[src/rtl/bru_pkg.sv]
// Shared types for the branch resolve unit: the recorded fetch-time prediction
// and the mispredict rule applied at resolve time.
package bru_pkg;

    typedef struct packed {
        logic [31:0] pc;
        logic        taken;
        logic [31:0] target;
    } pred_entry_t;

    localparam logic [31:0] PC_STEP = 32'd4;

    // A control instruction is wrong if the direction differs or a taken target differs;
    // a non-control instruction is wrong only if fetch predicted it taken.
    function automatic logic is_mispredict(
        input pred_entry_t head,
        input logic        is_ctrl,
        input logic        taken,
        input logic [31:0] target
    );
        logic wrong;
        if (is_ctrl) begin
            wrong = (taken != head.taken) | (taken & (target != head.target));
        end else begin
            wrong = head.taken;
        end
        return wrong;
    endfunction

endpackage

[src/rtl/branch_resolve_unit_if.sv]
// Fetch-side enqueue, execute-side resolve and BTB/redirect outputs of the
// branch resolve unit, bundled as one interface.
interface branch_resolve_unit_if #(
    parameter int CNT_W = 32
);
    logic             if_fire;
    logic [31:0]      if_pc;
    logic             if_pred_taken;
    logic [31:0]      if_pred_target;
    logic             fifo_full;

    logic             ex_valid;
    logic [31:0]      ex_pc;
    logic             ex_is_ctrl;
    logic             ex_taken;
    logic [31:0]      ex_target;
    logic             ext_flush;

    logic [31:0]      update_pc;
    logic             update;
    logic [31:0]      update_target;
    logic             mispredicted;
    logic             redirect_valid;
    logic [31:0]      redirect_pc;
    logic             sync_err;
    logic [CNT_W-1:0] branch_cnt;
    logic [CNT_W-1:0] mispred_cnt;

    modport master (
        output if_fire, if_pc, if_pred_taken, if_pred_target,
        output ex_valid, ex_pc, ex_is_ctrl, ex_taken, ex_target, ext_flush,
        input  fifo_full,
        input  update_pc, update, update_target, mispredicted,
        input  redirect_valid, redirect_pc, sync_err, branch_cnt, mispred_cnt
    );

    modport slave (
        input  if_fire, if_pc, if_pred_taken, if_pred_target,
        input  ex_valid, ex_pc, ex_is_ctrl, ex_taken, ex_target, ext_flush,
        output fifo_full,
        output update_pc, update, update_target, mispredicted,
        output redirect_valid, redirect_pc, sync_err, branch_cnt, mispred_cnt
    );
endinterface

[src/rtl/pred_fifo.sv]
// In-order store of fetch-time predictions. Clear wins over push/pop; a push while
// full is accepted only when the head is popped on the same edge.
module pred_fifo
    import bru_pkg::*;
#(
    parameter int DEPTH = 4
) (
    input  logic        clk,
    input  logic        rst,
    input  logic        push,
    input  logic        pop,
    input  logic        clear,
    input  pred_entry_t wr_data,
    output pred_entry_t rd_data,
    output logic        full,
    output logic        empty
);
    localparam int PTR_W = (DEPTH > 1) ? $clog2(DEPTH) : 1;
    localparam logic [PTR_W-1:0] PTR_ONE  = PTR_W'(1);
    localparam logic [PTR_W:0]   CNT_ONE  = (PTR_W + 1)'(1);
    localparam logic [PTR_W:0]   CNT_FULL = (PTR_W + 1)'(DEPTH);

    pred_entry_t      mem [DEPTH];
    logic [PTR_W-1:0] wr_ptr;
    logic [PTR_W-1:0] rd_ptr;
    logic [PTR_W:0]   count;
    logic             do_push;
    logic             do_pop;

    assign full    = (count == CNT_FULL);
    assign empty   = (count == '0);
    assign do_pop  = pop & ~empty & ~clear;
    assign do_push = push & (~full | do_pop) & ~clear;
    assign rd_data = mem[rd_ptr];

    always_ff @(posedge clk or posedge rst) begin
        if (rst) begin
            wr_ptr <= '0;
            rd_ptr <= '0;
            count  <= '0;
        end else if (clear) begin
            wr_ptr <= '0;
            rd_ptr <= '0;
            count  <= '0;
        end else begin
            if (do_push) wr_ptr <= wr_ptr + PTR_ONE;
            if (do_pop)  rd_ptr <= rd_ptr + PTR_ONE;
            case ({do_push, do_pop})
                2'b10:   count <= count + CNT_ONE;
                2'b01:   count <= count - CNT_ONE;
                default: count <= count;
            endcase
        end
    end

    // Storage needs no reset: count gates every read that matters.
    always_ff @(posedge clk) begin
        if (do_push) mem[wr_ptr] <= wr_data;
    end

endmodule

[src/rtl/branch_resolve_unit.sv]
// EX-stage resolver: pairs each resolving instruction with its fetch-time prediction,
// then emits registered BTB update, pipeline redirect and statistics.
module branch_resolve_unit
    import bru_pkg::*;
#(
    parameter int DEPTH = 4,
    parameter int CNT_W = 32
) (
    input logic                 clk,
    input logic                 rst,
    branch_resolve_unit_if.slave bus
);
    localparam logic [CNT_W-1:0] CNT_ONE = CNT_W'(1);

    pred_entry_t enq_entry;
    pred_entry_t head;
    logic        fifo_empty;
    logic        fifo_full;
    logic        resolve;
    logic        hit;
    logic        mispred;
    logic        fifo_clear;
    logic        sync_fault;
    logic [31:0] next_pc;

    assign enq_entry = '{pc: bus.if_pc, taken: bus.if_pred_taken, target: bus.if_pred_target};

    // A trap flush takes priority; the resolving instruction is discarded with the rest.
    assign resolve    = bus.ex_valid & ~bus.ext_flush;
    assign hit        = resolve & ~fifo_empty;
    assign sync_fault = resolve & (fifo_empty | (head.pc != bus.ex_pc));
    assign mispred    = hit & is_mispredict(head, bus.ex_is_ctrl, bus.ex_taken, bus.ex_target);
    assign fifo_clear = bus.ext_flush | mispred;
    assign next_pc    = (bus.ex_is_ctrl & bus.ex_taken) ? bus.ex_target : bus.ex_pc + PC_STEP;

    assign bus.fifo_full = fifo_full;

    pred_fifo #(
        .DEPTH (DEPTH)
    ) u_pred_fifo (
        .clk     (clk),
        .rst     (rst),
        .push    (bus.if_fire),
        .pop     (hit),
        .clear   (fifo_clear),
        .wr_data (enq_entry),
        .rd_data (head),
        .full    (fifo_full),
        .empty   (fifo_empty)
    );

    always_ff @(posedge clk or posedge rst) begin
        if (rst) begin
            bus.update         <= 1'b0;
            bus.mispredicted   <= 1'b0;
            bus.redirect_valid <= 1'b0;
            bus.update_pc      <= '0;
            bus.update_target  <= '0;
            bus.redirect_pc    <= '0;
            bus.sync_err       <= 1'b0;
        end else begin
            bus.update         <= hit & (bus.ex_is_ctrl | head.taken);
            bus.mispredicted   <= mispred;
            bus.redirect_valid <= mispred;
            if (hit) begin
                bus.update_pc     <= bus.ex_pc;
                bus.update_target <= bus.ex_target;
                bus.redirect_pc   <= next_pc;
            end
            if (sync_fault) bus.sync_err <= 1'b1;
        end
    end

    // Statistics saturate rather than wrap so long runs stay monotonic.
    always_ff @(posedge clk or posedge rst) begin
        if (rst) begin
            bus.branch_cnt  <= '0;
            bus.mispred_cnt <= '0;
        end else begin
            if (hit && bus.ex_is_ctrl && (bus.branch_cnt != '1))
                bus.branch_cnt <= bus.branch_cnt + CNT_ONE;
            if (mispred && (bus.mispred_cnt != '1))
                bus.mispred_cnt <= bus.mispred_cnt + CNT_ONE;
        end
    end

endmodule

[src/flat_wrapper.sv]
// flat-port wrapper written by rule: the top's interface ports become plain ports
module branch_resolve_unit_flat import bru_pkg::*;
#(
    parameter int DEPTH = 4,
    parameter int CNT_W = 32
)
  (clk, rst, bus_if_fire, bus_if_pc, bus_if_pred_taken, bus_if_pred_target, bus_ex_valid, bus_ex_pc, bus_ex_is_ctrl, bus_ex_taken, bus_ex_target, bus_ext_flush, bus_fifo_full, bus_update_pc, bus_update, bus_update_target, bus_mispredicted, bus_redirect_valid, bus_redirect_pc, bus_sync_err, bus_branch_cnt, bus_mispred_cnt);
  branch_resolve_unit_if #(.CNT_W(CNT_W)) bus_i ();
  input logic clk;
  input logic rst;
  input wire logic [$bits(bus_i.if_fire)-1:0] bus_if_fire;
  input wire logic [$bits(bus_i.if_pc)-1:0] bus_if_pc;
  input wire logic [$bits(bus_i.if_pred_taken)-1:0] bus_if_pred_taken;
  input wire logic [$bits(bus_i.if_pred_target)-1:0] bus_if_pred_target;
  input wire logic [$bits(bus_i.ex_valid)-1:0] bus_ex_valid;
  input wire logic [$bits(bus_i.ex_pc)-1:0] bus_ex_pc;
  input wire logic [$bits(bus_i.ex_is_ctrl)-1:0] bus_ex_is_ctrl;
  input wire logic [$bits(bus_i.ex_taken)-1:0] bus_ex_taken;
  input wire logic [$bits(bus_i.ex_target)-1:0] bus_ex_target;
  input wire logic [$bits(bus_i.ext_flush)-1:0] bus_ext_flush;
  output wire logic [$bits(bus_i.fifo_full)-1:0] bus_fifo_full;
  output wire logic [$bits(bus_i.update_pc)-1:0] bus_update_pc;
  output wire logic [$bits(bus_i.update)-1:0] bus_update;
  output wire logic [$bits(bus_i.update_target)-1:0] bus_update_target;
  output wire logic [$bits(bus_i.mispredicted)-1:0] bus_mispredicted;
  output wire logic [$bits(bus_i.redirect_valid)-1:0] bus_redirect_valid;
  output wire logic [$bits(bus_i.redirect_pc)-1:0] bus_redirect_pc;
  output wire logic [$bits(bus_i.sync_err)-1:0] bus_sync_err;
  output wire logic [$bits(bus_i.branch_cnt)-1:0] bus_branch_cnt;
  output wire logic [$bits(bus_i.mispred_cnt)-1:0] bus_mispred_cnt;
  assign bus_i.if_fire = bus_if_fire;
  assign bus_i.if_pc = bus_if_pc;
  assign bus_i.if_pred_taken = bus_if_pred_taken;
  assign bus_i.if_pred_target = bus_if_pred_target;
  assign bus_i.ex_valid = bus_ex_valid;
  assign bus_i.ex_pc = bus_ex_pc;
  assign bus_i.ex_is_ctrl = bus_ex_is_ctrl;
  assign bus_i.ex_taken = bus_ex_taken;
  assign bus_i.ex_target = bus_ex_target;
  assign bus_i.ext_flush = bus_ext_flush;
  assign bus_fifo_full = bus_i.fifo_full;
  assign bus_update_pc = bus_i.update_pc;
  assign bus_update = bus_i.update;
  assign bus_update_target = bus_i.update_target;
  assign bus_mispredicted = bus_i.mispredicted;
  assign bus_redirect_valid = bus_i.redirect_valid;
  assign bus_redirect_pc = bus_i.redirect_pc;
  assign bus_sync_err = bus_i.sync_err;
  assign bus_branch_cnt = bus_i.branch_cnt;
  assign bus_mispred_cnt = bus_i.mispred_cnt;
  branch_resolve_unit #(.DEPTH(DEPTH), .CNT_W(CNT_W)) u_core (.clk(clk), .rst(rst), .bus(bus_i));
endmodule
[config.mk]
export PLATFORM = ihp-sg13g2
export DESIGN_NAME = branch_resolve_unit_flat
export DESIGN_NICKNAME = d
export VERILOG_FILES = /design/src/rtl/bru_pkg.sv /design/src/rtl/branch_resolve_unit_if.sv /design/src/rtl/pred_fifo.sv /design/src/rtl/branch_resolve_unit.sv /design/src/flat_wrapper.sv
export SDC_FILE = /design/constraint.sdc
export NUM_CORES = 1
export LEC_CHECK = 0
export BUFFER_PORTS_ARGS = -buffer_cell sg13g2_buf_2
export CORE_MARGIN = 20
export CORE_UTILIZATION = 45
export DETAILED_ROUTE_END_ITERATION = 8
export HOLD_SLACK_MARGIN = 0.15
export PLACE_DENSITY = 0.75
export SYNTH_ARGS = -nofsm -noshare
export SYNTH_HDL_FRONTEND = slang
export SYNTH_SLANG_ARGS = --single-unit
[constraint.sdc]
create_clock -name clk -period 4.93 [get_ports clk]
set_clock_uncertainty 0.1 [all_clocks]
set_input_delay 0.2465 -clock clk [delete_from_list [all_inputs] [get_ports clk]]
set_output_delay 0.2465 -clock clk [all_outputs]
set_load 0.005 [all_outputs]
[ihp-sg13g2_excerpts/config.mk]
# Some lines of ihp-sg13g2/config.mk
# The design's config.mk overrides what is set with ?=.
export DONT_USE_CELLS += \
sg13g2_lgcp_1 \
sg13g2_sighold \
sg13g2_slgcp_1 \
sg13g2_dfrbp_2
export IO_PLACER_V ?= Metal2
export IO_PLACER_H ?= Metal3
export MIN_ROUTING_LAYER    ?= Metal2
export MAX_ROUTING_LAYER    ?= Metal5
[ihp-sg13g2_excerpts/tech.lef]
# Some lines of ihp-sg13g2/lef/sg13g2_tech.lef
LAYER Metal2
  TYPE ROUTING ;
  DIRECTION VERTICAL ;
  PITCH 0.48 ;
  WIDTH 0.20 ;
END Metal2
LAYER Metal3
  TYPE ROUTING ;
  DIRECTION HORIZONTAL ;
  PITCH 0.42 ;
  WIDTH 0.20 ;
END Metal3
LAYER Metal4
  TYPE ROUTING ;
  DIRECTION VERTICAL ;
  PITCH 0.48 ;
  WIDTH 0.20 ;
END Metal4
LAYER Metal5
  TYPE ROUTING ;
  DIRECTION HORIZONTAL ;
  PITCH 0.42 ;
  WIDTH 0.20 ;
END Metal5
# Some lines of ihp-sg13g2/lef/sg13g2_stdcell.lef
SITE CoreSite
  CLASS CORE ;
  SIZE 0.48 BY 3.78 ;
END CoreSite
[ihp-sg13g2_excerpts/setRC.tcl]
# Some lines of ihp-sg13g2/setRC.tcl
# kohm/um and pF/um, for estimates until the routed wires are extracted.
set_layer_rc -layer Metal2 -resistance 2.53519E-03 -capacitance 1.69121E-04
set_layer_rc -layer Metal3 -resistance 1.54329E-03 -capacitance 1.82832E-04
set_layer_rc -layer Metal4 -resistance 6.31424E-04 -capacitance 1.66454E-04
set_layer_rc -layer Metal5 -resistance 6.84051E-04 -capacitance 8.57431E-05
set_wire_rc -signal -resistance 2.07259E-03 -capacitance 1.73072E-04
set_wire_rc -clock -resistance 2.48603E-03 -capacitance 1.44812E-04
[ihp-sg13g2_excerpts/cells.lib]
/* An excerpt, not the whole library; the values are those that the flow read. It holds, for a
   selection of cell families, the type with the most instances after synthesis of the first run.
   Some cells of the worst setup path after layout of the first run are included. Some of that
   path's arcs have their delay table, in full. Of an arc's conditions, only those that set its
   delay on the path are kept. Everything else is left out. */
/* ihp-sg13g2/lib/sg13g2_stdcell_typ_1p20V_25C.lib */
library (sg13g2_stdcell_typ_1p20V_25C) {
  delay_model : table_lookup;
  capacitive_load_unit (1,pf);
  leakage_power_unit : "1pW";
  time_unit : "1ns";
  voltage_unit : "1V";
  nom_temperature : 25;
  nom_voltage : 1.2;
  operating_conditions (sg13g2_stdcell_typ_1p20V_25C) {
    process : 1;
    temperature : 25;
    voltage : 1.2;
  }
  lu_table_template (TIMING_DELAY_7x7ds1) {
    variable_1 : input_net_transition;
    variable_2 : total_output_net_capacitance;
  }
  cell (sg13g2_a21o_1) {
    area : 12.7008;
    pin (X) {
      direction : "output";
      function : "((A1*A2)+B1)";
      timing () {
        related_pin : "A2";
        timing_sense : positive_unate;
        timing_type : combinational;
        when : "!B1";
        cell_rise (TIMING_DELAY_7x7ds1) {
          index_1 ("0.0186, 0.0966, 0.174, 0.3294, 0.6408, 1.263, 2.5074");
          index_2 ("0.001, 0.0234, 0.039, 0.0648, 0.108, 0.18, 0.3");
          values ( \
            "0.0846909, 0.155278, 0.199183, 0.271057, 0.390935, 0.59023, 0.922085", \
            "0.117911, 0.188922, 0.232824, 0.304773, 0.424575, 0.62442, 0.95584", \
            "0.142171, 0.214277, 0.258252, 0.330322, 0.450171, 0.649512, 0.981379", \
            "0.17877, 0.252846, 0.296815, 0.3688, 0.488619, 0.687889, 1.01985", \
            "0.232075, 0.311295, 0.355585, 0.427341, 0.546953, 0.74658, 1.07855", \
            "0.304253, 0.394796, 0.439326, 0.510855, 0.629981, 0.829792, 1.16153", \
            "0.400099, 0.509819, 0.556676, 0.629451, 0.749362, 0.949057, 1.28164" \
          );
        }
      }
    }
    pin (A1) {
      direction : "input";
      capacitance : 0.00271758;
      rise_capacitance : 0.00270998;
      fall_capacitance : 0.00272519;
    }
    pin (A2) {
      direction : "input";
      capacitance : 0.00280734;
      rise_capacitance : 0.00285139;
      fall_capacitance : 0.00276328;
    }
    pin (B1) {
      direction : "input";
      capacitance : 0.00263163;
      rise_capacitance : 0.00269596;
      fall_capacitance : 0.00256731;
    }
  }
  cell (sg13g2_buf_1) {
    area : 7.2576;
    pin (X) {
      direction : "output";
      function : "A";
      timing () {
        related_pin : "A";
        timing_sense : positive_unate;
        timing_type : combinational;
        cell_fall (TIMING_DELAY_7x7ds1) {
          index_1 ("0.0186, 0.0966, 0.174, 0.3294, 0.6408, 1.263, 2.5074");
          index_2 ("0.001, 0.0234, 0.039, 0.0648, 0.108, 0.18, 0.3");
          values ( \
            "0.0526983, 0.107891, 0.142774, 0.200168, 0.296146, 0.455843, 0.722237", \
            "0.0854813, 0.142136, 0.177085, 0.234525, 0.330515, 0.491617, 0.756459", \
            "0.105421, 0.163464, 0.198522, 0.256115, 0.352066, 0.511884, 0.778005", \
            "0.132725, 0.194589, 0.229552, 0.287209, 0.383192, 0.54323, 0.809102", \
            "0.16867, 0.237272, 0.27227, 0.32979, 0.425438, 0.585066, 0.851331", \
            "0.212305, 0.292907, 0.329177, 0.387075, 0.482603, 0.641712, 0.908017", \
            "0.262584, 0.362418, 0.402889, 0.463657, 0.559591, 0.719389, 0.985341" \
          );
        }
      }
    }
    pin (A) {
      direction : "input";
      capacitance : 0.00226339;
      rise_capacitance : 0.00229273;
      fall_capacitance : 0.00223405;
    }
  }
  cell (sg13g2_dfrbpq_1) {
    area : 48.9888;
    cell_leakage_power : 510.516;
    pin (Q) {
      direction : "output";
      function : "IQ";
    }
    pin (CLK) {
      direction : "input";
      capacitance : 0.00276968;
      rise_capacitance : 0.00296935;
      fall_capacitance : 0.00253673;
    }
    pin (D) {
      direction : "input";
      capacitance : 0.00141962;
      rise_capacitance : 0.00140953;
      fall_capacitance : 0.00142972;
    }
    pin (RESET_B) {
      direction : "input";
      capacitance : 0.00508666;
      rise_capacitance : 0.00509659;
      fall_capacitance : 0.00507838;
    }
    ff (IQ,IQN) {
      clear : "RESET_B'";
      clocked_on : "CLK";
      next_state : "D";
    }
  }
  cell (sg13g2_mux2_1) {
    area : 18.144;
    cell_leakage_power : 246.339;
    pin (X) {
      direction : "output";
      function : "(!S*A0)+(S*A1)";
    }
    pin (A0) {
      direction : "input";
      capacitance : 0.00278055;
      rise_capacitance : 0.00282301;
      fall_capacitance : 0.00273808;
    }
    pin (A1) {
      direction : "input";
      capacitance : 0.00288461;
      rise_capacitance : 0.0029269;
      fall_capacitance : 0.00284232;
    }
    pin (S) {
      direction : "input";
      capacitance : 0.00505031;
      rise_capacitance : 0.00509659;
      fall_capacitance : 0.00500403;
    }
  }
  cell (sg13g2_nand2_1) {
    area : 7.2576;
    cell_leakage_power : 81.2456;
    pin (Y) {
      direction : "output";
      function : "!(A*B)";
    }
    pin (A) {
      direction : "input";
      capacitance : 0.00288593;
      rise_capacitance : 0.00292764;
      fall_capacitance : 0.00284422;
    }
    pin (B) {
      direction : "input";
      capacitance : 0.00297812;
      rise_capacitance : 0.00309603;
      fall_capacitance : 0.0028602;
    }
  }
}
# After elaboration in Yosys (flattened, before gate mapping)
# Memory sizes are Yosys's and may differ from the RTL's.
# Cells that the tools add are included.
dict set report totals {
  inputBits 136
  out_inout_bits 165
  romBits 0
  latchBits 0
  ram_bits 260
  ff_bits 170
  n_memories 1
  word_cells 64
}
dict set report classes {
  bitwise_logic 20
  n_addsub 7
  mul 0
  div 0
  n_eq_ne 8
  n_lt_le_gt_ge 0
  reduce_logical 7
  muxes 10
  n_shift 0
}
# name words width rd rd_ports_with_merged_regs write_ports line_no
set memory_table {}
lappend memory_table {u_core.u_pred_fifo.mem 4 65 1 0 1 pred_fifo.sv:23} ;# pred_entry_t mem [DEPTH];
# operator n
set op_table {}
lappend op_table {{$add A32 B1 Y32 const B} 2}
lappend op_table {{$ne A32 B32 Y1} 2}
lappend op_table {{$ne A32 B32 Y1 const B} 2}
lappend op_table {{$add A32 B3 Y32 const B} 1}
lappend op_table {{$mux W32} 1}
lappend op_table {{$and A1 B1 Y1} 11}
lappend op_table {{$mux W2} 4}
lappend op_table {{$pmux W3 S2} 1}
lappend op_table {{$or A1 B1 Y1} 5}
lappend op_table {{$add A2 B1 Y2 const B} 2}
lappend op_table {{$not A1 Y1} 4}
lappend op_table {{$reduce_bool A2 Y1} 2}
lappend op_table {{$add A3 B1 Y3 const B} 1}
lappend op_table {{$eq A3 B3 Y1 const B} 1}
lappend op_table {{$logic_and A1 B1 Y1} 3}
lappend op_table {{$logic_not A3 Y1} 1}
lappend op_table {{$mux W1} 3}
lappend op_table {{$mux W3} 1}
lappend op_table {{$reduce_bool A3 Y1} 1}
lappend op_table {{$sub A3 B1 Y3 const B} 1}
lappend op_table {{$eq A2 B1 Y1 const B} 1}
lappend op_table {{$eq A2 B2 Y1 const B} 1}
lappend op_table {{$ne A1 B1 Y1} 1}

# Longest topological paths before layout
# Gate-level depths: netlist of the first run.
# An unclocked memory read counts as a cell.
dict set report depth {
  word_depth 15
  mapped_depth 15
  depth_no_buf 9
}

# Cells and area by module
# Synthesis of the first run repeated with hierarchy kept, for this count alone.
dict set report unflattened {
  hier_cells 1487
  hier_area_um2 36986.5
}
# module cells_per_inst area_per_inst_um2 n_inst
set modules_own_cells {}
lappend modules_own_cells {pred_fifo 693 21703.8 1}
lappend modules_own_cells {branch_resolve_unit 794 15282.7 1}

# Worst setup path after synthesis of the first run
# OpenSTA, ideal clock, no wires.
dict set report synth_path {
  path_type {flip-flop to flip-flop}
  from {reg u_core.u_pred_fifo.rd_ptr[0]}
  to {mem u_core.u_pred_fifo.mem[0][28] in the netlist's numbering}
  stages_incl_launch_ff 15
  path_buffers 6
  slack_ps 2877
  arrival_ps 1831
  path_cell_list {dfrbpq_1 buf_8 buf_16 mux4_1 xor2_1 nor4_1 nand2_1 nor4_1 a21o_1 buf_8 and4_1 buf_2 buf_8 buf_8 mux2_1}
}
dict set report synth_between {
  elab_chain_cells 14
}
# element line_no
set synth_rtl {}
lappend synth_rtl {{start, declared} pred_fifo.sv:25} ;# logic [PTR_W-1:0] rd_ptr;
lappend synth_rtl {{start signal, assigned} pred_fifo.sv:47} ;# if (do_pop) rd_ptr <= rd_ptr + PTR_ONE;
lappend synth_rtl {{$mem_v2 Z4 W65 (*)} n/a}
lappend synth_rtl {{$ne A32 B32 Y1} bru_pkg.sv:23} ;# wrong = (taken != head.taken) | (taken & (target != head.target));
lappend synth_rtl {{$and A1 B1 Y1} bru_pkg.sv:23}
lappend synth_rtl {{$or A1 B1 Y1} bru_pkg.sv:23}
lappend synth_rtl {{$mux W1 (*)} bru_pkg.sv:22} ;# if (is_ctrl) begin
lappend synth_rtl {{$and A1 B1 Y1 (*)} branch_resolve_unit.sv:32} ;# assign mispred = hit & is_mispredict(head, bus.ex_is_ctrl, bus.ex_taken, bus.ex_target);
lappend synth_rtl {{$or A1 B1 Y1 (*)} branch_resolve_unit.sv:33} ;# assign fifo_clear = bus.ext_flush | mispred;
lappend synth_rtl {{$not A1 Y1 (*)} {pred_fifo.sv:32, pred_fifo.sv:33}}
lappend synth_rtl {{$and A1 B1 Y1} pred_fifo.sv:32} ;# assign do_pop = pop & ~empty & ~clear;
lappend synth_rtl {{$or A1 B1 Y1} pred_fifo.sv:33} ;# assign do_push = push & (~full | do_pop) & ~clear;
lappend synth_rtl {{$and A1 B1 Y1} pred_fifo.sv:33}
lappend synth_rtl {{$and A1 B1 Y1 (*)} pred_fifo.sv:33}
lappend synth_rtl {{$mux W1 (*)} pred_fifo.sv:58} ;# if (do_push) mem[wr_ptr] <= wr_data;
lappend synth_rtl {{$mux W1 (not written as such) (*)} pred_fifo.sv:58}
lappend synth_rtl {{end, declared} pred_fifo.sv:23}
# Every way passes the cells marked *; elsewhere a longest branch is shown, timed or not.

# Final worst setup path of the first run
dict set report layout_path {
  from {reg u_core.u_pred_fifo.rd_ptr[0]}
  to {mem u_core.u_pred_fifo.mem[3][15] in the netlist's numbering}
}
# The elaborated chain is that of the path after synthesis.

# Use of the excerpt's cells after synthesis of the first run
# cell n total_area_um2
set synth_cells_by_type {}
lappend synth_cells_by_type {dfrbpq_1 430 21065.2}
lappend synth_cells_by_type {mux2_1 339 6150.8}
lappend synth_cells_by_type {nand2_1 80 580.6}
lappend synth_cells_by_type {buf_1 63 457.2}
lappend synth_cells_by_type {a21o_1 9 114.3}
lappend synth_cells_by_type {{types not in the excerpt (29)} 633 9178.9}
lappend synth_cells_by_type {total 1554 37547.0}

# Cell delays on the worst setup path of the routed design of the first run
# Extracted parasitics: loads include the wires, and delays are computed at the effective capacitance, not at the whole load.
dict set report layout_path_start {
  path_type {flip-flop to flip-flop}
  launch_clk_at_ns 0.2833
}
# cell pins edge_in_out input_wire_delay_ns input_transition_ns load_cap_pF arc_delay_ns out_arrival_ns
set layout_arcs {}
lappend layout_arcs {dfrbpq_1 {CLK to Q} {rise to rise} 0.0000 0.0248 0.0372 0.2629 0.5462}
lappend layout_arcs {buf_1 {A to X} {rise to rise} 0.0001 0.1560 0.0356 0.1995 0.7459}
lappend layout_arcs {buf_1 {A to X} {rise to rise} 0.0004 0.1508 0.0833 0.3302 1.0765}
lappend layout_arcs {mux4_1 {S0 to X} {rise to fall} 0.0010 0.3419 0.0057 0.3160 1.3935}
lappend layout_arcs {xor2_1 {B to X} {fall to fall} 0.0000 0.0513 0.0141 0.1300 1.5235}
lappend layout_arcs {nor4_1 {A to Y} {fall to rise} 0.0003 0.1016 0.0034 0.1710 1.6948}
lappend layout_arcs {nand2_1 {A to Y} {rise to fall} 0.0000 0.1287 0.0050 0.0802 1.7750}
lappend layout_arcs {nor4_1 {B to Y} {fall to rise} 0.0000 0.0588 0.0087 0.2157 1.9908}
lappend layout_arcs {a21o_1 {A2 to X} {rise to rise} 0.0001 0.2018 0.0154 0.1951 2.1860}
lappend layout_arcs {buf_1 {A to X} {rise to rise} 0.0003 0.0763 0.0411 0.1894 2.3757}
lappend layout_arcs {nand4_1 {B to Y} {rise to fall} 0.0003 0.1724 0.0658 0.6442 3.0202}
lappend layout_arcs {buf_4 {A to X} {fall to fall} 0.0002 0.7298 0.0692 0.2745 3.2949}
lappend layout_arcs {buf_1 {A to X} {fall to fall} 0.0012 0.0881 0.0479 0.1925 3.4886}
lappend layout_arcs {mux2_1 {S to X} {fall to rise} 0.0011 0.1528 0.0068 0.1820 3.6716}
dict set report layout_capture {
  arrival_ns 3.6717
  required_ns 4.9915
  slack_ns 1.3198
}

==> results of run 1 <==
[final timing paths]
| kind | startpoint | to | depth (start not counted) |
|---|---|---|---|
| hold reg to reg | u_core.bus.update_target[30]$_DFFE_PP0P_ | u_core.bus.update_target[30]$_DFFE_PP0P_ | 2 |
| setup reg to reg | u_core.u_pred_fifo.rd_ptr[0]$_DFFE_PP0P_ | u_core.u_pred_fifo.mem[3][15]$_DFFE_PP_ | 13 |
| max in group asynchronous | rst | u_core.bus.update_target[18]$_DFFE_PP0P_ | 9 |
| hold / removal | u_core.bus.update_target[30]$_DFFE_PP0P_ | u_core.bus.update_target[30]$_DFFE_PP0P_ | 2 |
| setup / recovery | u_core.u_pred_fifo.rd_ptr[0]$_DFFE_PP0P_ | u_core.u_pred_fifo.mem[3][15]$_DFFE_PP_ | 13 |
| min in group asynchronous | rst | u_core.bus.branch_cnt[24]$_DFFE_PP0P_ | 3 |
[where the power goes]
| group | switching, W | internal (W) |
|---|---|---|
| Sequential | 0.000421 | 0.00614 |
| Clock | 0.00103 | 0.00192 |
| Combinational | 0.000689 | 0.00101 |
[kinds of logic (layout without fill, tap and decap cells)]
group	count (synthesis)	after routing	share of synthesized area
AOI/OAI and AO/OA	108	108	0.02749
xor gates and xnor gates	143	143	0.05528
buffers and inverters	176	664	0.06031
DFF	430	430	0.5610
muxes	397	397	0.2227
other	1	260	0.0001933
and+or+nand+nor	299	299	0.07302
[state kept, by name, indices dropped and copies added (netlist names), 2 cells and up]
register,count
u_core.u_pred_fifo.wr_ptr,2
u_core.bus.update_pc,32
u_core.bus.redirect_pc,32
u_core.u_pred_fifo.mem,260
u_core.u_pred_fifo.count,3
u_core.bus.mispred_cnt,32
u_core.bus.update_target,32
u_core.u_pred_fifo.rd_ptr,2
u_core.bus.branch_cnt,32
[worst max-delay path: stages, from the launching register on]
cell and delay, ns:
dfrbpq_1 0.26, buf_1 0.20, buf_1 0.33, mux4_1 0.32
xor2_1 0.13, nor4_1 0.17, nand2_1 0.08, nor4_1 0.22
a21o_1 0.20, buf_1 0.19, nand4_1 0.64, buf_4 0.27
buf_1 0.19, mux2_1 0.18
[cell usage in the layout, fill, tap and decap left out, types with 2 or more instances in the layout]
master / netlist / routed
dfrbpq_1: 430 / 430
mux2_1: 339 / 339
buf_2: 25 / 303
tiehi: 1 / 260
buf_1: 63 / 130
dlygate4sd3_1: 0 / 129
nand2_1: 80 / 80
xnor2_1: 78 / 78
xor2_1: 65 / 65
buf_16: 11 / 65
mux4_1: 58 / 58
o21ai_1: 54 / 54
nor2_1: 39 / 39
nand3_1: 38 / 38
a21oi_1: 38 / 38
inv_1: 34 / 34
nor4_1: 29 / 29
nand4_1: 21 / 21
nor3_1: 19 / 19
nand2b_1: 19 / 19
and3_1: 13 / 13
a21o_1: 9 / 9
and4_1: 8 / 8
and2_1: 7 / 7
or2_1: 7 / 7
nor2b_1: 7 / 7
a22oi_1: 5 / 5
nand3b_1: 5 / 5
nor3_2: 4 / 4
a221oi_1: 2 / 2
buf_4: 13 / 2
[through the flow]
step	std cells	area (um^2)	setup slack, ns	hold slack (ns)	utilization
final	2301	46130	1.320	0.1845	0.5641
after global routing	2301	46130	1.067	0.1662	0.5641
after detailed placement	2106	41070	1.367	0.1757	0.5022
after floorplan	1813	39430	1.486	0.1670	-
after CTS	2301	46130	1.344	0.1516	0.5641
after global placement	2106	41070	1.364	0.1719	0.5022
[per-layer routing]
| layer | up-vias | global-route usage |
|---|---|---|
| Metal5 | - | 0 |
| Metal2 | 6829 | 0.2453 |
| Metal4 | 0 | 0.001697 |
| Metal3 | 255 | 0.1596 |
| Metal1 | 7094 | - |
[layout make-up]
| class | instances | area share |
|---|---|---|
| tie | 260 | 0.04090 |
| clock buffer | 65 | 0.06391 |
| clock inverter | 1 | 0.0001573 |
| sequential | 430 | 0.4566 |
| inverter | 34 | 0.004012 |
| multi-input combinational | 947 | 0.3080 |
| timing repair buffer | 564 | 0.1263 |
==> flow_summary_export.csv, run 1 <==
group,metric,value,unit
cts,cts.hold.buffers_added,129,
drt,dr_total_vias,14178,
floorplan,std_cell_rows,75,
global_routing,grt_pass1_vias,14960,
power,total_power,0.01121,W
floorplan,die-area,0.1081,mm^2
logic_synthesis,synth_cells,1554,
cts,cts_setup_buffers,0,
cts,clock_latency,0.29,ns
logic_synthesis,synth_seq_cells,430,
cts,clk_pin_slew,0.03,ns
logic_synthesis,synth_ff_type,"dfrbpq_1",
logic_synthesis,synth.cell_area,0.03755,mm^2
power,peakVddDrop,3.813,mV
global_routing,grt_pass1_wl,122000,um
logic_synthesis,synthTopCellsByCount,"430 x dfrbpq_1, 339 x mux2_1, 80 x nand2_1",
drt,drt-initial-drc-count,929,
sta,worst_slew_pin_slew,0.7298,ns
global_routing,grt_max_degree,9,
logic_synthesis,syn_area_per_cell,24.16,um^2
drt,viasPerCell,6.162,
drt,wl_metal2,44690,um
floorplan,die_width,328.9,um
sta,layout_min_cycle_time,3.610,ns
job,max_cap_viol_count,0,
sta,period_share,0.7323,
logic_synthesis,ys_seq_area_frac,0.5610,
drt,route.detailed.drc,0,
cells_and_area,syn_to_final_growth,22.86,%
cells_and_area,regArea,0.02107,mm^2
cts,cts.htree.levels,3,
drt,topRoutingLayerUsed,"Metal4",
worst_setup_path,crit_path_start_kind,"register",
cts,cts-resized-gates,0,
cts,cts.path.max_buffers,3,
sta,drv_fanout,0,
worst_hold_path,hold_class,"reg2reg",
logic_synthesis,synth_warnings,1,
drt,wl_metal3,37990,um
logic_synthesis,synth_top_area_frac,0.5610,
sta,setup_viol,0,
floorplan,taps,0,
sta,rsz0062_at_grt,"false",
worst_setup_path,r2r_slack,1.32,ns
cells_and_area,drive_gt1_frac,0.1643,
cts,cts_sinks,430,
cells_and_area,multiInputGateArea,0.01421,mm^2
cts,cts_inserted_buffers,63,
worst_setup_path,worst-path-max-fanout,8,
logic_synthesis,synthTopCellsByArea,"dfrbpq_1 56%, mux2_1 16%, mux4_1 5.9%",
cells_and_area,fill_cells,4027,
place,gp_congestion,0.5587,
floorplan,core_area,0.08178,mm^2
sta,tns,0,ns
floorplan,die_h,328.9,um
drt,wl_metal4,2115,um
logic_synthesis,ys_types,34,
sta,final_hold_viol_count,0,
cts,cts-root-buf,"buf_16",
sta,drv_slew,0,
drt,wire_per_inst,36.85,um
worst_setup_path,worstPathArrival,3.67,ns
floorplan,initial_utilization,0.4591,
global_routing,antenna_found_initial,0,
global_routing,grt-ovfl-total,0,
power,leakage,2602,nW
drt,ant_nets,0,
place,numPortBuffers,300,
cells_and_area,n_antenna_cell,0,
drt,dr.pass1.iters,5,
worst_setup_path,required,4.99,ns
drt,wl,84790,um
place,post-dp-hpwl,66540,um
run_status,status,"finished clean",
sta,fmax,277.0,MHz
sta,maxSlewHeadroom,0.7089,
global_routing,gr-usage-all-layers,0.09949,
cells_and_area,final_nets,2436,
worst_setup_path,critPathCaptureType,"register",
cts,cts_tree,"done",
floorplan,io_pins,301,
logic_synthesis,yosysTopAreaCell,"dfrbpq_1",
worst_setup_path,crit_type,"reg2reg",
logic_synthesis,yosysMostFrequentCell,"dfrbpq_1",
power,powerDensity,243.0,mW/mm^2
Power figures use the tool's default switching activity.
==> inputs of run 2 (changes only) <==
--- a/config.mk
+++ b/config.mk
@@ -10,7 +10,7 @@
 export CORE_UTILIZATION = 45
 export DETAILED_ROUTE_END_ITERATION = 8
 export HOLD_SLACK_MARGIN = 0.15
-export PLACE_DENSITY = 0.75
+export PLACE_DENSITY = 0.78
 export SYNTH_ARGS = -nofsm -noshare
 export SYNTH_HDL_FRONTEND = slang
 export SYNTH_SLANG_ARGS = --single-unit
==> constraint.sdc (replaced) <==
create_clock -name clk -period 2.9 [get_ports clk]
set_clock_uncertainty 0.1 [all_clocks]
set_input_delay 0.145 -clock clk [delete_from_list [all_inputs] [get_ports clk]]
set_output_delay 0.145 -clock clk [all_outputs]
set_load 0.005 [all_outputs]
==> run 2 against run 1 <==
Effect of this change:
- sequential power grew 71%
- maximum frequency grew 32%
- count of clock-buffer cells in the layout is the same
- first-iteration DRC count shrank 27%
- worst hold slack gained 0.0019 ns
- combinational power grew 72%
- worst setup slack lost 1.2 ns
- sequential share of layout area shrank 0.44 points
- critical endpoint is now u_core.bus.mispred_cnt[4]$_DFFE_PP0P_
- largest power group unchanged
==> flow_summary_export.csv, run 2 (synthesized netlist as in run 1, its figures left out) <==
group,metric,value,unit
run_status,status,"finished clean",
worst_setup_path,crit_top_cell,"buf_1",
worst_setup_path,cp_cell_sequence,"buf_8 > buf_1 > mux4_1 > xor2_1 > nor4_1 > nand4_1 > nor4_1 > a21o_2 > buf_1 > buf_1 > buf_1 > nor4_1 > xor2_1",
cells_and_area,finish.instance_area,0.04658,mm^2
worst_setup_path,endpoint,"u_core.bus.mispred_cnt[4]$_DFFE_PP0P_",
worst_setup_path,worst-path-max-fanout,8,
floorplan,initial_utilization,0.4591,
cells_and_area,n_antenna_cell,0,
sta,rsz0062_at_grt,"false",
worst_setup_path,cp_slowest_cell,"mux4_1",
place,numPortBuffers,300,
place,post-dp-hpwl,67380,um
cts,cts-root-buf,"buf_16",
power,switchingPower,0.003662,W
cells_and_area,drive_gt1_frac,0.1788,
drt,wire_per_inst,37.17,um
global_routing,antenna_found_initial,0,
power,p_sw_frac,0.1918,
floorplan,die_h,328.9,um
place,gp_congestion,0.5555,
sta,maxSlewHeadroom,0.7981,
floorplan,std_cell_rows,75,
worst_setup_path,worst_r2r_path_depth,13,
cells_and_area,multiInputGateArea,0.01421,mm^2
sta,drv_slew,0,
drt,wl_metal4,2341,um
power,powerDensity,410.0,mW/mm^2
cts,cts_tree,"done",
floorplan,taps,0,
worst_setup_path,rr_startpoint,"u_core.u_pred_fifo.rd_ptr[0]$_DFFE_PP0P_",
global_routing,grt_pass1_vias,14990,
drt,wl_metal3,38130,um
cells_and_area,fill_cells,3987,
cells_and_area,syn_to_final_growth,24.05,%
floorplan,die_width,328.9,um
power,peakVddDrop,9.438,mV
worst_hold_path,hold_class,"reg2reg",
global_routing,grt_pass1_wl,124400,um
worst_setup_path,crit_path_start_kind,"register",
worst_setup_path,worstPathArrival,2.78,ns
cells_and_area,regArea,0.02107,mm^2
cts,clock_latency,0.29,ns
drt,viasPerCell,6.167,
sta,drv_fanout,0,
power,combPwrFrac,0.153,
worst_setup_path,required,2.95,ns
global_routing,grt_max_degree,9,
cells_and_area,largest_reg_flops,260,
floorplan,die-area,0.1081,mm^2
drt,wl,86670,um
cts,cts_sinks,430,
job,max_cap_viol_count,0,
power,leakage,2585,nW
drt,wl_metal2,46200,um
sta,setup_viol,0,
worst_setup_path,r2r_end,"u_core.bus.mispred_cnt[4]$_DFFE_PP0P_",
sta,layout_min_cycle_time,2.731,ns
worst_setup_path,startpoint,"u_core.u_pred_fifo.rd_ptr[0]$_DFFE_PP0P_",
floorplan,io_pins,301,
worst_setup_path,crit_type,"reg2reg",
cells_and_area,final_nets,2467,
drt,route.detailed.drc,0,
worst_setup_path,r2r_slack,0.17,ns
sta,fmax,366.2,MHz
global_routing,gr-usage-all-layers,0.1019,
drt,dr.pass1.iters,5,
cts,cts.path.max_buffers,3,
cts,cts_inserted_buffers,63,
cts,clk_pin_slew,0.02,ns
drt,ant_nets,0,
power,internal_power,0.01543,W
worst_setup_path,slowest_delay,0.28,ns
drt,dr_total_vias,14382,
worst_setup_path,critPathCaptureType,"register",
cells_and_area,layout_common_cells,"430 x dfrbpq_1, 339 x mux2_1, 331 x buf_2",
cts,cts.htree.levels,3,
power,seqPwrFrac,0.585,
sta,final_hold_viol_count,0,
power,power.share.clock,0.263,
cells_and_area,mostFrequentLayoutCell,"dfrbpq_1",
global_routing,grt-ovfl-total,0,
cells_and_area,top_register,"u_core.u_pred_fifo.mem",
place,placed_area,0.04135,mm^2
sta,period_share,0.9416,
sta,tns,0,ns
floorplan,core_area,0.08178,mm^2
drt,drt-initial-drc-count,682,
sta,worst_slew_pin_slew,0.5062,ns
-- run 2: cell types whose count changed in the layout (fill, tap and decap cells not counted) --
cell	before	now
a21o_1	9	8
inv_2	1	2
buf_8	0	3
dlygate4sd3_1	129	137
a21o_2	0	1
buf_4	2	8
inv_1	34	33
buf_1	130	116
buf_2	303	331
-- run 2: layout make-up --
type / instances / area share
Sequential cell: 430 / 0.4523
Clock buffer: 65 / 0.06330
Tie cell: 260 / 0.04051
Clock inverter: 1 / 0.0001558
Inverter: 34 / 0.004012
Timing Repair Buffer: 595 / 0.1346
Multi-Input combinational cell: 947 / 0.3051
-- run 2: critical path: cells and delay by family (launching register included) --
family          cells  cell delay (ns)
compound gates      1             0.22
simple gates        4             0.73
mux                 1             0.28
buf+inv             5             0.85
xor+xnor            2             0.22
flops               1             0.20
-- run 2: layer usage --
| layer | vias up | track usage | part of all wire |
|---|---|---|---|
| Metal3 | 345 | 0.1607 | 0.44 |
| Metal5 | - | 0 | 0.000046 |
| Metal4 | 4 | 0.002368 | 0.027 |
| Metal1 | 7154 | - | - |
| Metal2 | 6879 | 0.2543 | 0.53 |
-- run 2: worst min path at each step --
stage / cells after the start / endpoint / startpoint
after floorplan: 2 / u_core.bus.sync_err$_DFFE_PP0P_ / u_core.bus.sync_err$_DFFE_PP0P_
after global placement: 2 / u_core.bus.redirect_pc[18]$_DFFE_PP0P_ / u_core.bus.redirect_pc[18]$_DFFE_PP0P_
after detailed placement: 1 / u_core.bus.mispred_cnt[25]$_DFFE_PP0P_ / u_core.bus.mispred_cnt[25]$_DFFE_PP0P_
after CTS: 3 / u_core.bus.branch_cnt[17]$_DFFE_PP0P_ / rst
after global routing: 1 / u_core.bus.mispred_cnt[24]$_DFFE_PP0P_ / u_core.bus.mispred_cnt[24]$_DFFE_PP0P_
final: 1 / u_core.bus.mispred_cnt[25]$_DFFE_PP0P_ / u_core.bus.mispred_cnt[25]$_DFFE_PP0P_
-- run 2: per-stage QoR --
| stage | setup WS (ns) | cells | utilization | hold slack [ns] | power [W] |
|---|---|---|---|---|---|
| floorplan | 0.8469 | 1813 | - | 0.1670 | 0.01272 |
| global placement | 0.07648 | 2127 | 0.5056 | 0.1729 | 0.01383 |
| detailed placement | 0.03853 | 2127 | 0.5056 | 0.1792 | 0.01395 |
| CTS | 0.02957 | 2330 | 0.5691 | 0.1858 | 0.01907 |
| global route | 0.0005265 | 2332 | 0.5695 | 0.1986 | 0.01966 |
| finish | 0.1693 | 2332 | 0.5695 | 0.1864 | 0.01910 |
-- run 2: timing repair --
action	CTS	global route
gates resized for setup	0	1
endpoints found under the setup margin	0	84
setup buffers	0	2
endpoints found under the hold margin	367	0
hold buffers	137	0
-- run 2: power groups by stage --
stage	clock, W	sequential [W]	combinational [W]
after floorplan	0	0.0109	0.00179
after global placement	0	0.0111	0.00269
after detailed placement	0	0.0112	0.00275
after CTS	0.00502	0.0112	0.00289
after global routing	0.00523	0.0113	0.00313
final	0.00501	0.0112	0.00292
==> inputs of run 3 (changes only) <==
--- a/config.mk
+++ b/config.mk
@@ -11,6 +11,7 @@
 export DETAILED_ROUTE_END_ITERATION = 8
 export HOLD_SLACK_MARGIN = 0.15
 export PLACE_DENSITY = 0.78
+export REMOVE_ABC_BUFFERS = 1
 export SYNTH_ARGS = -nofsm -noshare
 export SYNTH_HDL_FRONTEND = slang
 export SYNTH_SLANG_ARGS = --single-unit
==> run 3 against run 2 <==
Effect of this change:
- worst setup slack worse by 0.0020 ns
- sequential power is essentially flat
- flip-flop and latch count is the same
- count of clock-buffer cells in the layout stayed put
- register-to-register slack barely moved
- highest routed layer is now Metal4
- global-route usage decreased by 0.35 points
- maximum frequency hardly changed
- largest cell class unchanged
- critical path type unchanged
- die area stayed put
- design area about the same
==> flow_summary_export.csv, run 3 (synthesized netlist as in run 1, its figures left out) <==
group,metric,value,unit
place,gp_congestion,0.5385,
sta,tns,0,ns
floorplan,initial_utilization,0.4591,
worst_setup_path,worst_r2r_path_depth,10,
cells_and_area,drive_gt1_frac,0.1788,
floorplan,io_pins,301,
drt,ant_nets,0,
worst_setup_path,worst-path-max-fanout,8,
place,numPortBuffers,300,
sta,fmax,365.9,MHz
sta,period_share,0.9423,
worst_setup_path,required,2.96,ns
worst_hold_path,hold_class,"reg2reg",
sta,layout_min_cycle_time,2.733,ns
worst_setup_path,worstPathArrival,2.80,ns
cells_and_area,postLayoutCoreUtil,0.5698,
worst_hold_path,hold_depth,2,
global_routing,grt_max_degree,9,
floorplan,core_area,0.08178,mm^2
worst_setup_path,rr_startpoint,"u_core.u_pred_fifo.rd_ptr[0]$_DFFE_PP0P_",
cells_and_area,final-instance-count-excl-fill,2326,
global_routing,antenna_found_initial,0,
power,peakVddDrop,4.257,mV
drt,viasPerCell,6.122,
drt,wl,83460,um
floorplan,die_h,328.9,um
cells_and_area,largest_reg_flops,260,
sta,worst_slack,0.1673,ns
global_routing,grt_pass1_vias,15040,
global_routing,gr-usage-all-layers,0.09838,
power,leakage,2586,nW
cells_and_area,n_antenna_cell,0,
power,powerDensity,407.9,mW/mm^2
cells_and_area,syn_to_final_growth,24.12,%
place,dp.cells,2126,
run_status,status,"finished clean",
cells_and_area,top_register,"u_core.u_pred_fifo.mem",
floorplan,die_width,328.9,um
drt,dr_total_vias,14239,
sta,drv_fanout,0,
sta,setup_viol,0,
worst_setup_path,critPathCaptureType,"register",
floorplan,taps,0,
cts,clk_pin_slew,0.02,ns
floorplan,std_cell_rows,75,
global_routing,grt-ovfl-total,0,
worst_setup_path,r2r_slack,0.17,ns
cts,clock_latency,0.29,ns
sta,worst_slew_pin_slew,0.4358,ns
sta,final_hold_viol_count,0,
worst_setup_path,startpoint,"u_core.u_pred_fifo.rd_ptr[0]$_DFFE_PP0P_",
drt,dr.pass1.iters,5,
worst_setup_path,r2r_end,"u_core.u_pred_fifo.mem[0][5]$_DFFE_PP_",
sta,drv_slew,0,
place,pre_cts_slack,0.09859,ns
cts,cts.path.max_buffers,3,
worst_setup_path,endpoint,"u_core.u_pred_fifo.mem[0][5]$_DFFE_PP_",
worst_setup_path,crit_path_start_kind,"register",
drt,route.detailed.drc,0,
drt,wire_per_inst,35.88,um
cts,cts_tree,"done",
cells_and_area,layout_common_cells,"430 x dfrbpq_1, 339 x mux2_1, 325 x buf_2",
drt,drt-initial-drc-count,719,
cells_and_area,final_nets,2461,
cts,cts_sinks,430,
job,max_cap_viol_count,0,
floorplan,die-area,0.1081,mm^2
cts,cts_inserted_buffers,63,
cts,cts.htree.levels,3,
place,post-dp-hpwl,64320,um
sta,rsz0062_at_grt,"false",
cts,cts-root-buf,"buf_16",
global_routing,grt_pass1_wl,120800,um
worst_setup_path,crit_type,"reg2reg",
cells_and_area,mostFrequentLayoutCell,"dfrbpq_1",
sta,maxSlewHeadroom,0.8262,
==> run 3: cell count changes in the layout (fill, tap and decap cells not counted), sizes merged <==
cell and delta:
dlygate4sd3 -3, buf -3
==> run 3: cell type report <==
class	count	area, um^2
Inverter	34	185.1
Fill cell	3965	35180
Sequential cell	430	21070
Timing Repair Buffer	589	6289
Multi-Input combinational cell	947	14220
Clock inverter	1	7.258
Tie cell	260	1887
Clock buffer	65	2948
==> run 3: per-stage QoR <==
step | instance area [um^2] | power, W | hold slack (ns)
3_3_place_gp | 41450 | 0.01377 | 0.1731
6_report | 46600 | 0.01901 | 0.1798
4_1_cts | 46590 | 0.01899 | 0.1835
5_1_grt | 46600 | 0.01957 | 0.1938
2_1_floorplan | 37350 | 0.01276 | 0.09772
3_5_place_dp | 41450 | 0.01390 | 0.1759
==> run 3: worst max-delay path, cell delays in order, from the launching register on <==
cell and delay [ns]:
dfrbpq_1 0.24, buf_1 0.29, mux4_1 0.33, xor2_1 0.11, nor4_1 0.16, nand4_1 0.17, nor4_2 0.22, a21o_1 0.22
and4_1 0.28, buf_1 0.27, mux2_1 0.22
==> run 3: what timing repair did <==
action,4_1_cts,5_1_grt
gates resized for setup,0,1
setup buffers,0,0
endpoints found under the hold margin,369,0
endpoints found under the setup margin,0,241
hold buffers,134,0
==> run 3: worst min-delay path by stage <==
stage,from,endpoint,slack (ns)
detailed placement,u_core.bus.redirect_pc[6]$_DFFE_PP0P_,u_core.bus.redirect_pc[6]$_DFFE_PP0P_,0.18
global route,u_core.bus.redirect_pc[6]$_DFFE_PP0P_,u_core.bus.redirect_pc[6]$_DFFE_PP0P_,0.19
global placement,u_core.bus.update_target[8]$_DFFE_PP0P_,u_core.bus.update_target[8]$_DFFE_PP0P_,0.17
finish,u_core.bus.redirect_pc[6]$_DFFE_PP0P_,u_core.bus.redirect_pc[6]$_DFFE_PP0P_,0.18
floorplan,bus_ext_flush,u_core.u_pred_fifo.rd_ptr[0]$_DFFE_PP0P_,0.1
CTS,u_core.bus.redirect_pc[3]$_DFFE_PP0P_,u_core.bus.redirect_pc[3]$_DFFE_PP0P_,0.18
==> run 3: power by group <==
part           internal [W]  switching, W
Clock               0.00326       0.00173
Combinational       0.00175       0.00114
Sequential           0.0104      0.000702
Total                0.0154       0.00357
==> run 3: layer usage <==
layer,global-route usage,wire [um]
Metal5,0,0
Metal4,0.002210,2549
Metal3,0.1529,36040
Metal2,0.2483,44870
